==> src/rtl/fifo_fill_arbiter.sv <==
// Shared-memory read arbiter: fills pixel and weight FIFOs in fixed-length bursts,
// granting the two sources round-robin when both are waiting.
module fifo_fill_arbiter #(
    parameter int unsigned AW    = 16,
    parameter int unsigned BURST = 9,
    parameter int unsigned CW    = 8
) (
    input  logic          clk,
    input  logic          reset,
    input  logic          cfg_load,
    input  logic [AW-1:0] pix_base,
    input  logic [AW-1:0] wt_base,
    input  logic          pix_req,
    input  logic          wt_req,
    input  logic          pix_afull,
    input  logic          wt_afull,
    output logic          mem_rd_en,
    output logic [AW-1:0] mem_addr,
    output logic          pix_fifo_wr_en,
    output logic          wt_fifo_wr_en,
    output logic          grant_pix,
    output logic          busy,
    output logic          burst_done
);

    typedef enum logic [1:0] {IDLE, PIX, WT, DRAIN} state_t;

    localparam logic [CW-1:0] LAST_CNT = CW'(BURST - 1);

    state_t        state_q, state_d;
    logic          pix_pend_q, pix_pend_d;
    logic          wt_pend_q, wt_pend_d;
    logic          last_wt_q, last_wt_d;
    logic [CW-1:0] cnt_q, cnt_d;
    logic [AW-1:0] pix_ptr_q, pix_ptr_d;
    logic [AW-1:0] wt_ptr_q, wt_ptr_d;
    logic          pix_wr_q, pix_wr_d;
    logic          wt_wr_q, wt_wr_d;
    logic          done_q, done_d;

    logic          grant_pix_now, grant_wt_now;
    logic          rd_pix, rd_wt;

    always_ff @(posedge clk or negedge reset) begin
        if (!reset) begin
            state_q <= IDLE;
        end else begin
            state_q <= state_d;
        end
    end

    always_ff @(posedge clk or negedge reset) begin
        if (!reset) begin
            pix_pend_q <= 1'b0;
            wt_pend_q  <= 1'b0;
            last_wt_q  <= 1'b1;
            cnt_q      <= '0;
            pix_ptr_q  <= '0;
            wt_ptr_q   <= '0;
            pix_wr_q   <= 1'b0;
            wt_wr_q    <= 1'b0;
            done_q     <= 1'b0;
        end else begin
            pix_pend_q <= pix_pend_d;
            wt_pend_q  <= wt_pend_d;
            last_wt_q  <= last_wt_d;
            cnt_q      <= cnt_d;
            pix_ptr_q  <= pix_ptr_d;
            wt_ptr_q   <= wt_ptr_d;
            pix_wr_q   <= pix_wr_d;
            wt_wr_q    <= wt_wr_d;
            done_q     <= done_d;
        end
    end

    // Pixel wins a tie only when weight was the most recent grant.
    always_comb begin
        state_d       = state_q;
        grant_pix_now = 1'b0;
        grant_wt_now  = 1'b0;
        case (state_q)
            IDLE: begin
                if (pix_pend_q && (!wt_pend_q || last_wt_q)) begin
                    state_d       = PIX;
                    grant_pix_now = 1'b1;
                end else if (wt_pend_q) begin
                    state_d      = WT;
                    grant_wt_now = 1'b1;
                end
            end
            PIX:     if (rd_pix && (cnt_q == LAST_CNT)) state_d = DRAIN;
            WT:      if (rd_wt && (cnt_q == LAST_CNT)) state_d = DRAIN;
            DRAIN:   state_d = IDLE;
            default: state_d = IDLE;
        endcase
    end

    always_comb begin
        rd_pix         = (state_q == PIX) && !pix_afull;
        rd_wt          = (state_q == WT) && !wt_afull;
        mem_rd_en      = rd_pix || rd_wt;
        mem_addr       = rd_pix ? pix_ptr_q : (rd_wt ? wt_ptr_q : '0);
        grant_pix      = (state_q == PIX) || ((state_q == DRAIN) && !last_wt_q);
        busy           = (state_q != IDLE);
        pix_fifo_wr_en = pix_wr_q;
        wt_fifo_wr_en  = wt_wr_q;
        burst_done     = done_q;
    end

    // A request in the grant cycle re-arms the flag; cfg_load beats the increment.
    always_comb begin
        pix_pend_d = (pix_pend_q && !grant_pix_now) || pix_req;
        wt_pend_d  = (wt_pend_q && !grant_wt_now) || wt_req;
        last_wt_d  = grant_wt_now ? 1'b1 : (grant_pix_now ? 1'b0 : last_wt_q);
        cnt_d      = cnt_q;
        if (rd_pix || rd_wt) begin
            cnt_d = (cnt_q == LAST_CNT) ? '0 : cnt_q + 1'b1;
        end
        pix_ptr_d = cfg_load ? pix_base : (rd_pix ? pix_ptr_q + 1'b1 : pix_ptr_q);
        wt_ptr_d  = cfg_load ? wt_base : (rd_wt ? wt_ptr_q + 1'b1 : wt_ptr_q);
        pix_wr_d  = rd_pix;
        wt_wr_d   = rd_wt;
        done_d    = (state_q == DRAIN);
    end

endmodule

==> config.mk <==
export PLATFORM = ihp-sg13g2
export DESIGN_NAME = fifo_fill_arbiter
export DESIGN_NICKNAME = d
export VERILOG_FILES = /design/src/rtl/fifo_fill_arbiter.sv
export SDC_FILE = /design/constraint.sdc
export NUM_CORES = 1
export LEC_CHECK = 0
export BUFFER_PORTS_ARGS = -buffer_cell sg13g2_buf_2
export CORE_ASPECT_RATIO = 0.6
export CORE_MARGIN = 22
export CORE_UTILIZATION = 55
export CTS_CLUSTER_SIZE = 8
export DETAILED_ROUTE_END_ITERATION = 12
export HOLD_SLACK_MARGIN = 0.08
export PLACE_DENSITY = 0.81
export SLEW_MARGIN = 20
export SYNTH_ARGS = -nofsm -noshare
export SYNTH_HDL_FRONTEND = slang
export SYNTH_SLANG_ARGS = --single-unit
==> constraint.sdc <==
create_clock -name clk -period 2.45 [get_ports clk]
set_input_delay 0 -clock clk [delete_from_list [all_inputs] [get_ports clk]]
set_output_delay 0 -clock clk [all_outputs]
set_load 0.005 [all_outputs]
Word level (Yosys, flattened, before mapping)
Cells that the tools add are included.

cells by class
  equality and inequality tests = 7
  multiplexer cells = 19
  reduce and logical (&&, ||, !) cells = 25
  $add $sub $neg = 3

operator list
  cell                   number
  $mux 16                6
  $add 16x1->16 const B  2
  $add 8x1->8 const B    1
  $eq 8x4->1 const B     1
  $logic_and 1x1->1      8
  $mux 2                 4
  $mux 8                 1
  $pmux 2 s4             1
  $reduce_bool 2->1      4
  $mux 1                 7
  $logic_not 1->1        6
  $logic_or 1x1->1       5
  $eq 2x2->1 const B     2
  $ne 2x2->1 const B     2
  $ne 3x3->1 const B     1
  $reduce_and 3->1       1
  $eq 2x1->1 const B     1
  $logic_not 2->1        1

storage, ports and cells
  word-level logic and storage cells = 64
  output and inout port bits = 22
  register bits after elaboration = 48

Longest topological paths before layout
Gate-level depths: netlist of run 1.

  depth after elaboration = 8
  mapped depth = 7

Least setup slack after synthesis of run 1
OpenSTA, ideal clock, no wires.

  path kind = reg2reg
  from = reg wt_ptr_q[5]
  to = reg wt_ptr_q[14]
  data arrival time = 0.867 ns
  setup slack = 1.463 ns
  period minus slack after synthesis = 0.987 ns
  buffers on the path = 1
  required time = 2.330 ns
  cell stages (with the launch flop) = 6
  cells stage by stage = dfrbpq_1 -> and2_1 -> buf_2 -> nand4_1 -> or4_1 -> nand3_1

on the way
  word-level cells in the longest chain between the ends = 3

ends and longest elaborated chain
  element                 RTL line  source
  from (decl)             36        logic [AW-1:0] wt_ptr_q, wt_ptr_d;
  from (signal assigned)  69        wt_ptr_q <= wt_ptr_d;
  $add 16x1->16           120       wt_ptr_d = cfg_load ? wt_base : (rd_wt ? wt_ptr_q + 1'b1 : wt_ptr_q);
  $mux 16 (2 in series)   120

No other way between the ends. The select of a mux whose other input is x is not followed.
A chain may end at the register's enable or synchronous reset.

Worst setup path after layout of run 1
  from = reg state_q[0]
  to = reg pix_ptr_q[14]

on the way
  word-level cells in the longest chain between the ends = 3

ends and longest elaborated chain
  element                             RTL line  source
  from (decl)                         30        state_t state_q, state_d;
  from (signal assigned)              48        state_q <= state_d;
  $eq 2x1->1                          99        rd_pix = (state_q == PIX) && !pix_afull;
  $logic_and 1x1->1                   99
  $reduce_bool 2->1 (no source line)  --
  to (signal assigned)                68        pix_ptr_q <= pix_ptr_d;
  to (decl)                           35        logic [AW-1:0] pix_ptr_q, pix_ptr_d;

No other way between the ends.

==> results of run 1 <==
## final cells by class
| class | count | area, sq um | share of cell area (%) |
|---|---|---|---|
| flip-flops and latches | 48 | 2350 | 36.1 |
| inverters | 26 | 158 | 2.42 |
| repair buffers | 129 | 1410 | 21.6 |
| clock buffers | 9 | 131 | 2.00 |
| multi-input cells | 242 | 2470 | 37.9 |
## worst max-delay path, cell delays in order (launching register included)
cell           delay, ns
dfrbpq_1            0.25
and4_1              0.18
nand4_1             0.22
buf_1               0.22
or4_1               0.22
nand3_1             0.04
dlygate4sd3_1       0.36
## worst max-delay path by stage
stage | startpoint | endpoint | slack [ns] | cells past startpoint
floorplan | wt_ptr_q[5] | wt_ptr_q[14] | 1.46 | 5
global placement | state_q[0] | wt_ptr_q[14] | 1.18 | 6
detailed placement | state_q[0] | wt_ptr_q[14] | 1.12 | 6
CTS | state_q[0] | pix_ptr_q[14] | 0.83 | 6
global route | state_q[0] | pix_ptr_q[14] | 0.75 | 6
finish | state_q[0] | pix_ptr_q[14] | 0.84 | 6
## cells by family after synthesis
kind of cell              share of synthesized area [%]
buffers and inverters                              6.14
muxes                                              2.47
AOI/OAI and AO/OA                                  11.1
and+or+nand+nor                                    28.9
xor gates and xnor gates                           5.65
DFF                                                45.7
## routing by layer
| metal | up-vias | global-route usage (%) | routed length (microns) |
|---|---|---|---|
| Metal1 | 1440 | - | - |
| Metal2 | 1288 | 19.4 | 5880 |
| Metal3 | 82 | 13.4 | 5300 |
| Metal4 | 2 | 0.0690 | 407 |
| Metal5 | - | 0 | 21 |
## cell usage in the layout (no fill, tap or decap)
master,n
buf_2,60
dfrbpq_1,48
dlygate4sd3_1,40
nand2_1,39
o21ai_1,29
buf_1,29
inv_1,23
nand3_1,23
a22oi_1,20
nor2b_1,15
xnor2_1,15
nor2_1,14
nand4_1,11
or4_1,10
nand2b_1,9
buf_4,9
and2_1,7
a21oi_1,7
mux2_1,7
nor3_1,6
xor2_1,5
and3_1,4
inv_4,3
or2_1,3
or3_1,3
and4_1,3
nor4_1,3
nor2_2,2
nand3b_1,2
nand2b_2,1
or4_2,1
nor4_2,1
a221oi_1,1
a21o_1,1
## flip-flops by register name, summed over array words and instances, names as in the netlist
| register | cells |
|---|---|
| last_wt_q | 1 |
| pix_pend_q | 1 |
| wt_pend_q | 1 |
| pix_fifo_wr_en | 1 |
| wt_ptr_q | 16 |
| burst_done | 1 |
| pix_ptr_q | 16 |
| state_q | 2 |
| wt_fifo_wr_en | 1 |
| cnt_q | 8 |
## report_power, final
| group | internal (mW) | switching [mW] | total [mW] |
|---|---|---|---|
| clock network | 0.135 | 0.168 | 0.304 |
| logic | 0.261 | 0.249 | 0.510 |
| registers | 1.23 | 0.107 | 1.34 |
| total | 1.63 | 0.524 | 2.15 |
## per-stage QoR
stage          cell area (sq um)  worst slack [ns]  total power, mW  instances  utilization [%]
2_1_floorplan               5140              1.46             1.62        333                -
3_3_place_gp                5740              1.18             1.79        405             64.3
3_5_place_dp                5740              1.12             1.80        405             64.3
4_1_cts                     6520             0.827             2.15        454             73.1
5_1_grt                     6520             0.746             2.25        454             73.1
6_report                    6520             0.838             2.15        454             73.1
==> metrics.txt, run 1 <==
endpoints failing setup 0; Post-synth top cells 48 x dfrbpq_1, 39 x nand2_1, 29 x o21ai_1, 23 x inv_1, 23 x nand3_1; Worst Max-Slew Pin Slew 0.333 ns; Post-Syn Area 0.00514 sq mm; Ports 61; Synth top area share 45.7%; Worst R2R Path Depth 6; total track usage 8.03%; row count 19; Worst Hold Depth 4; crit share post-route 65.8%; global route overflow 0; core area 0.00893 sq mm; worst r2r dst pix_ptr_q[14]; Clock Latency Late Sink 0.23 ns; clock root cell buf_4; most frequent cell after synthesis dfrbpq_1; Leakage 197 nW; largest net degree at the start of global routing 9; Max-slew headroom 86.7%; routed via count 2812; vias per cell 6.19; post-synth cell types 34; R2R Setup Slk 0.84 ns; htree depth 3; Worst EP arrival 1.72 ns; PD cells 330 mW/mm^2; clock sink count 48; maximum clock path buffer count 2; Post-CTS Hold Buffers 40; Starting Density 57.6%; Min Clock Period, post-route 1.61 ns; worst hold path class input pin to register; critical path endpoint category register; setup_tns 0 ns; ranking of synthesized cells by area dfrbpq_1 46%, nand2_1 5.5%, o21ai_1 5.1%; max_cap viols 0; cells after synthesis 333; final hold vios 0; DRT Wirelength 11600 microns; Ys Warns 1; First-pass DRT Iterations 4; Min-Delay Endpoint pix_ptr_q[10]; die width 169 microns; Layout area overhead 26.9%; worst vdd ir 4.32 mV; Post-synth top flop dfrbpq_1; Worst EP required 2.56 ns; total CTS buffers 9; Antenna diodes 0; Antenna Violating Nets Remaining 0; Max Clock Freq 0.620 GHz; Nets 495; status finished, final reports clean; clk_skew 0.00682 ns; Clock transition at path regs 0.05 ns; post_cts resized 0; Crit Path Category register to register; tap cells 0; TritonCTS clock tree built; number of port buffers 60; die area 0.0201 sq mm; worst flop-to-flop path startpoint state_q[0]; pins over their fanout limit 0; layout cell share with drive strength beyond 1 17.0%; cell taking the most area after synthesis dfrbpq_1; Synthesized Nets 372; initial detailed-routing violation count 209; hold_ws 0.127 ns; CP Max Fanout 8; # Post-CTS Setup Buffers 0; number of global-route vias before repair 2925; sequential share of the synthesized area 45.7%; Yosys reg bits 48; DRC Markers 0; final slew viol count 0; first-pass GRT wire length 18400 microns; min-delay src cfg_load; fill cell count 413; RSZ-0062 raised after global routing false; height of the die 119 microns; WL/cell 25.6 microns; Setup crit start kind register; Mapped Avg Cell Area 15.4 sq um; post-detail-place hpwl 8800 microns; initial antenna violation count 0; placer congestion estimate 0.534
(Power assumes the default switching activity.)
==> run 2: changes to the inputs <==
- CORE_UTILIZATION: 55 -> 51
- PLACE_DENSITY: 0.81 -> 0.78
- clock period: 2.45 -> 1.3 ns (I/O delays scaled with it)
==> metrics.txt, run 2 (synthesized netlist as in run 1, its figures left out) <==
status finished, final reports clean; Final WS setup 0.0623 ns; commonest non-fill, non-tap cell in the layout buf_2; Max Clock Freq 0.808 GHz; Crit Path Category register to register; DRC Markers 0; max_cap viols 0; Worst EP arrival 1.35 ns; First-pass DRT Iterations 4; sw frac 24.5%; DRT Wirelength 11800 microns; total track usage 7.67%; maximum clock path buffer count 2; number of global-route vias before repair 2872; die width 174 microns; worst hold path class input pin to register; internal power 3.09 mW; crit share post-route 95.2%; htree depth 3; critical path endpoint category register; number of port buffers 60; post-detail-place hpwl 8770 microns; initial detailed-routing violation count 225; dpl ws 0.127 ns; height of the die 122 microns; initial antenna violation count 0; layout cell share with drive strength beyond 1 17.8%; Clock transition at path regs 0.05 ns; R2R Setup Slk 0.06 ns; clock sink count 48; Min Clock Period, post-route 1.24 ns; tap cells 0; global route overflow 0; sequential power share 61.6%; pins over their fanout limit 0; Nets 512; die area 0.0211 sq mm; final slew viol count 0; Antenna Violating Nets Remaining 0; highest-count cells in the layout ignoring fill and taps 64 x buf_2, 46 x dfrbpq_1, 46 x buf_1; WL/cell 25.1 microns; Largest regs pix_ptr_q: 16 flops, wt_ptr_q: 16 flops, cnt_q: 8 flops; CP Max Fanout 8; TritonCTS clock tree built; PD cells 618 mW/mm^2; Max-slew headroom 90.0%; final hold vios 0; Leakage 239 nW; crit-path cells nand4_1 > or3_1 > buf_2 > or4_1 > nand3_1; Worst Max-Slew Pin Slew 0.251 ns; setup_tns 0 ns; core area 0.00976 sq mm; slowest cell delay on critical path 0.27 ns; routed via count 2834; vias per cell 6.02; Layout area overhead 28.9%; Ports 61; Critical Path Slowest Stage Cell or3_1; largest net degree at the start of global routing 9; Switching Power 1.00 mW; Antenna diodes 0; Clock Latency Late Sink 0.23 ns; placer congestion estimate 0.503; worst vdd ir 14.5 mV; clk_skew 0.00792 ns; Starting Density 52.7%; Setup crit start kind register; first-pass GRT wire length 18400 microns; Comb pwr share 24.7%; RSZ-0062 raised after global routing false; endpoints failing setup 0; Worst EP required 1.41 ns; clock network power share 13.8%; row count 20; clock root cell buf_4; total CTS buffers 9
run 2: changes by cell type in the layout (fill, tap and decap cells not counted):
| cell | previous run | this run |
|---|---|---|
| buf_1 | 29 | 46 |
| dlygate4sd3_1 | 40 | 35 |
| buf_2 | 60 | 64 |
| dfrbpq_1 | 48 | 46 |
| dfrbpq_2 | 0 | 2 |
| buf_8 | 0 | 1 |
run 2: worst max-delay path, delay by kind of cell (launching register included):
kind	cells	cell delay, ns
and+or+nand+nor	4	0.73
DFF	1	0.24
buffers and inverters	1	0.15
run 2: final cells by class:
type	count	area, sq um
multi-input combinational	242	2470
sequential	48	2360
timing repair buffer	146	1510
fill	474	3130
inverter	26	158
clock buffer	9	131
run 2: path summary, 6_finish.rpt:
check                            start      endpoint  cells past startpoint
min                          pix_afull    state_q[1]                      5
min in group asynchronous        reset   wt_ptr_q[7]                      2
max                        wt_ptr_q[4]  wt_ptr_q[14]                      5
min reg2reg                   cnt_q[7]      cnt_q[7]                      1
max in group asynchronous        reset  pix_ptr_q[1]                      3
max reg2reg                wt_ptr_q[4]  wt_ptr_q[14]                      5
run 2: routing by layer:
layer / wire [microns] / global-route usage (%)
Metal2: 6030 / 19.7
Metal3: 5320 / 11.8
Metal4: 503 / 0.385
Metal5: 0 / 0
run 2: timing repair:
item                                    in CTS  in global routing
endpoints found under the hold margin       34                  0
resized for setup                            2                  5
hold buffers                                35                  0
endpoints found under the setup margin       9                 14
pin swaps                                    1                  0
setup buffers                                2                  0
run 2: power by group through the flow:
stage                     Combinational (mW)  Clock, mW  Sequential, mW
after floorplan                        0.561          0            2.48
after global placement                 0.878          0            2.52
after detailed placement               0.900          0            2.53
after CTS                              0.980      0.566            2.51
after global routing                    1.11      0.624            2.54
final                                   1.01      0.565            2.52
run 2: through the flow:
step	utilization [%]	cells	hold slack, ns	power (mW)	area (sq um)
after floorplan	-	333	0.0968	3.04	5140
after global placement	60.3	425	0.164	3.40	5890
after detailed placement	60.3	425	0.161	3.43	5890
after CTS	67.7	471	0.0817	4.06	6610
after global routing	67.9	471	0.0802	4.28	6630
final	67.9	471	0.0884	4.10	6630
==> run 3: changes to the inputs <==
- CORE_UTILIZATION: 51 -> 55
- GPL_TIMING_DRIVEN: not set -> 0
- PLACE_DENSITY: 0.78 -> 0.81
- clock period: 1.3 -> 1.4 ns (I/O delays scaled with it)
==> metrics.txt, run 3 (synthesized netlist as in run 1, its figures left out) <==
CP Max Fanout 8; first-pass GRT wire length 20400 microns; final core utilization 74.7%; DRC Markers 0; maximum clock path buffer count 2; DR WL Metal4 588 microns; TritonCTS clock tree built; largest net degree at the start of global routing 9; number of global-route vias before repair 3062; die width 169 microns; critical path endpoint category register; worst flop-to-flop path startpoint state_q[1]; tap cells 0; Largest regs pix_ptr_q: 16 flops, wt_ptr_q: 16 flops, cnt_q: 8 flops; Finished Cell Area 0.00667 sq mm; max_cap viols 0; highest routed layer Metal4; clk_skew 0.00768 ns; CP dominant cell by count buf_1; Worst R2R Path Depth 6; Min Clock Period, post-route 1.35 ns; commonest non-fill, non-tap cell in the layout buf_2; crit share post-route 96.6%; initial antenna violation count 0; Crit Path Category input pin to register; clock sink count 48; Max Clock Freq 0.739 GHz; Metal2 wire length 6510 microns; worst vdd ir 12.7 mV; height of the die 119 microns; Layout area overhead 29.6%; WL/cell 27.8 microns; Final Non-Filler Cells 467; total CTS buffers 9; Nets 508; final slew viol count 0; clock root cell buf_4; crit-path cells buf_1 > buf_1 > buf_2 > buf_1 > buf_1 > buf_2 > nand2_1 > o21ai_1 > dlygate4sd3_1; Antenna Violating Nets Remaining 0; initial detailed-routing violation count 194; vias per cell 6.28; slowest cell delay on critical path 0.39 ns; routed via count 2931; R2R Setup Slk 0.08 ns; Ports 61; highest-count cells in the layout ignoring fill and taps 69 x buf_2, 47 x dfrbpq_1, 38 x nand2_1, 38 x dlygate4sd3_1, 31 x buf_1; placer congestion estimate 0.529; Starting Density 57.6%; pins over their fanout limit 0; worst r2r dst wt_ptr_q[2]; Worst EP required 1.52 ns; core area 0.00893 sq mm; RSZ-0062 raised after global routing false; row count 19; setup_tns 0 ns; Max-slew headroom 87.3%; Clock transition at path regs 0.05 ns; Worst EP arrival 1.47 ns; DP Area 0.00587 sq mm; CP delay by family, top buffers and inverters; total track usage 9.05%; Setup crit start kind input pin; crit path buf inv count 7; status finished, final reports clean; worst hold path class input pin to asynchronous set/reset pin; Leakage 185 nW; First-pass DRT Iterations 4; final hold vios 0; WL Metal3 5870 microns; number of port buffers 59; DRT Wirelength 13000 microns; endpoints failing setup 0; Worst Max-Slew Pin Slew 0.319 ns; Critical Path Slowest Stage Cell dlygate4sd3_1; layout cell share with drive strength beyond 1 19.9%; Antenna diodes 0; post-detail-place hpwl 9580 microns; global route overflow 0; htree depth 3; PD cells 579 mW/mm^2; die area 0.0201 sq mm; dpl cells 418; Clock Latency Late Sink 0.24 ns
==> run 3: worst max path at each step <==
stage,from,endpoint,depth (start not counted)
floorplan,wt_ptr_q[5],wt_ptr_q[14],5
global placement,wt_ptr_q[7],wt_ptr_q[14],4
detailed placement,state_q[1],cnt_q[7],9
CTS,state_q[1],mem_addr[8],9
global route,state_q[1],wt_ptr_q[2],6
finish,cfg_load,wt_ptr_q[1],9
==> run 3: stage by stage <==
step           setup WS (ns)  hold WS, ns  total power [mW]
5_1_grt               0.0112        0.101              4.03
3_5_place_dp         -0.0734        0.166              3.20
4_1_cts               0.0125       0.0839              3.81
3_3_place_gp           0.265        0.160              3.13
6_report              0.0476        0.104              3.86
2_1_floorplan          0.413       0.0968              2.83
==> run 3: metal layers <==
layer,vias up,GRT usage (%)
Metal1,1468,-
Metal2,1341,22.1
Metal3,122,15.0
Metal4,0,0
Metal5,-,0
==> run 3: worst register-to-register path, stage by stage (launching register included) <==
cell           delay [ns]
dfrbpq_2             0.24
nand2b_2             0.07
buf_1                0.14
nor3_1               0.16
xnor2_1              0.13
o21ai_1              0.08
dlygate4sd3_1        0.38
==> run 3: area by class of cell <==
class	instances	area (sq um)
multi-input cells	242	2490
fillers	421	2260
plain buffers	17	158
repair buffers	125	1380
inverters	26	158
clock buffers	9	131
flip-flops and latches	48	2350
==> run 3: timing repair <==
action | 4_1_cts | 5_1_grt
setup buffers | 2 | 0
pin swaps | 1 | 0
hold endpoints to repair | 34 | 0
endpoints found under the setup margin | 16 | 20
hold buffers | 38 | 0
gates resized for setup | 4 | 7
==> run 3: report_power, final <==
part           internal [mW]  switching, mW
clock network          0.236          0.297
logic                  0.489          0.483
registers               2.16          0.192
total                   2.89          0.973
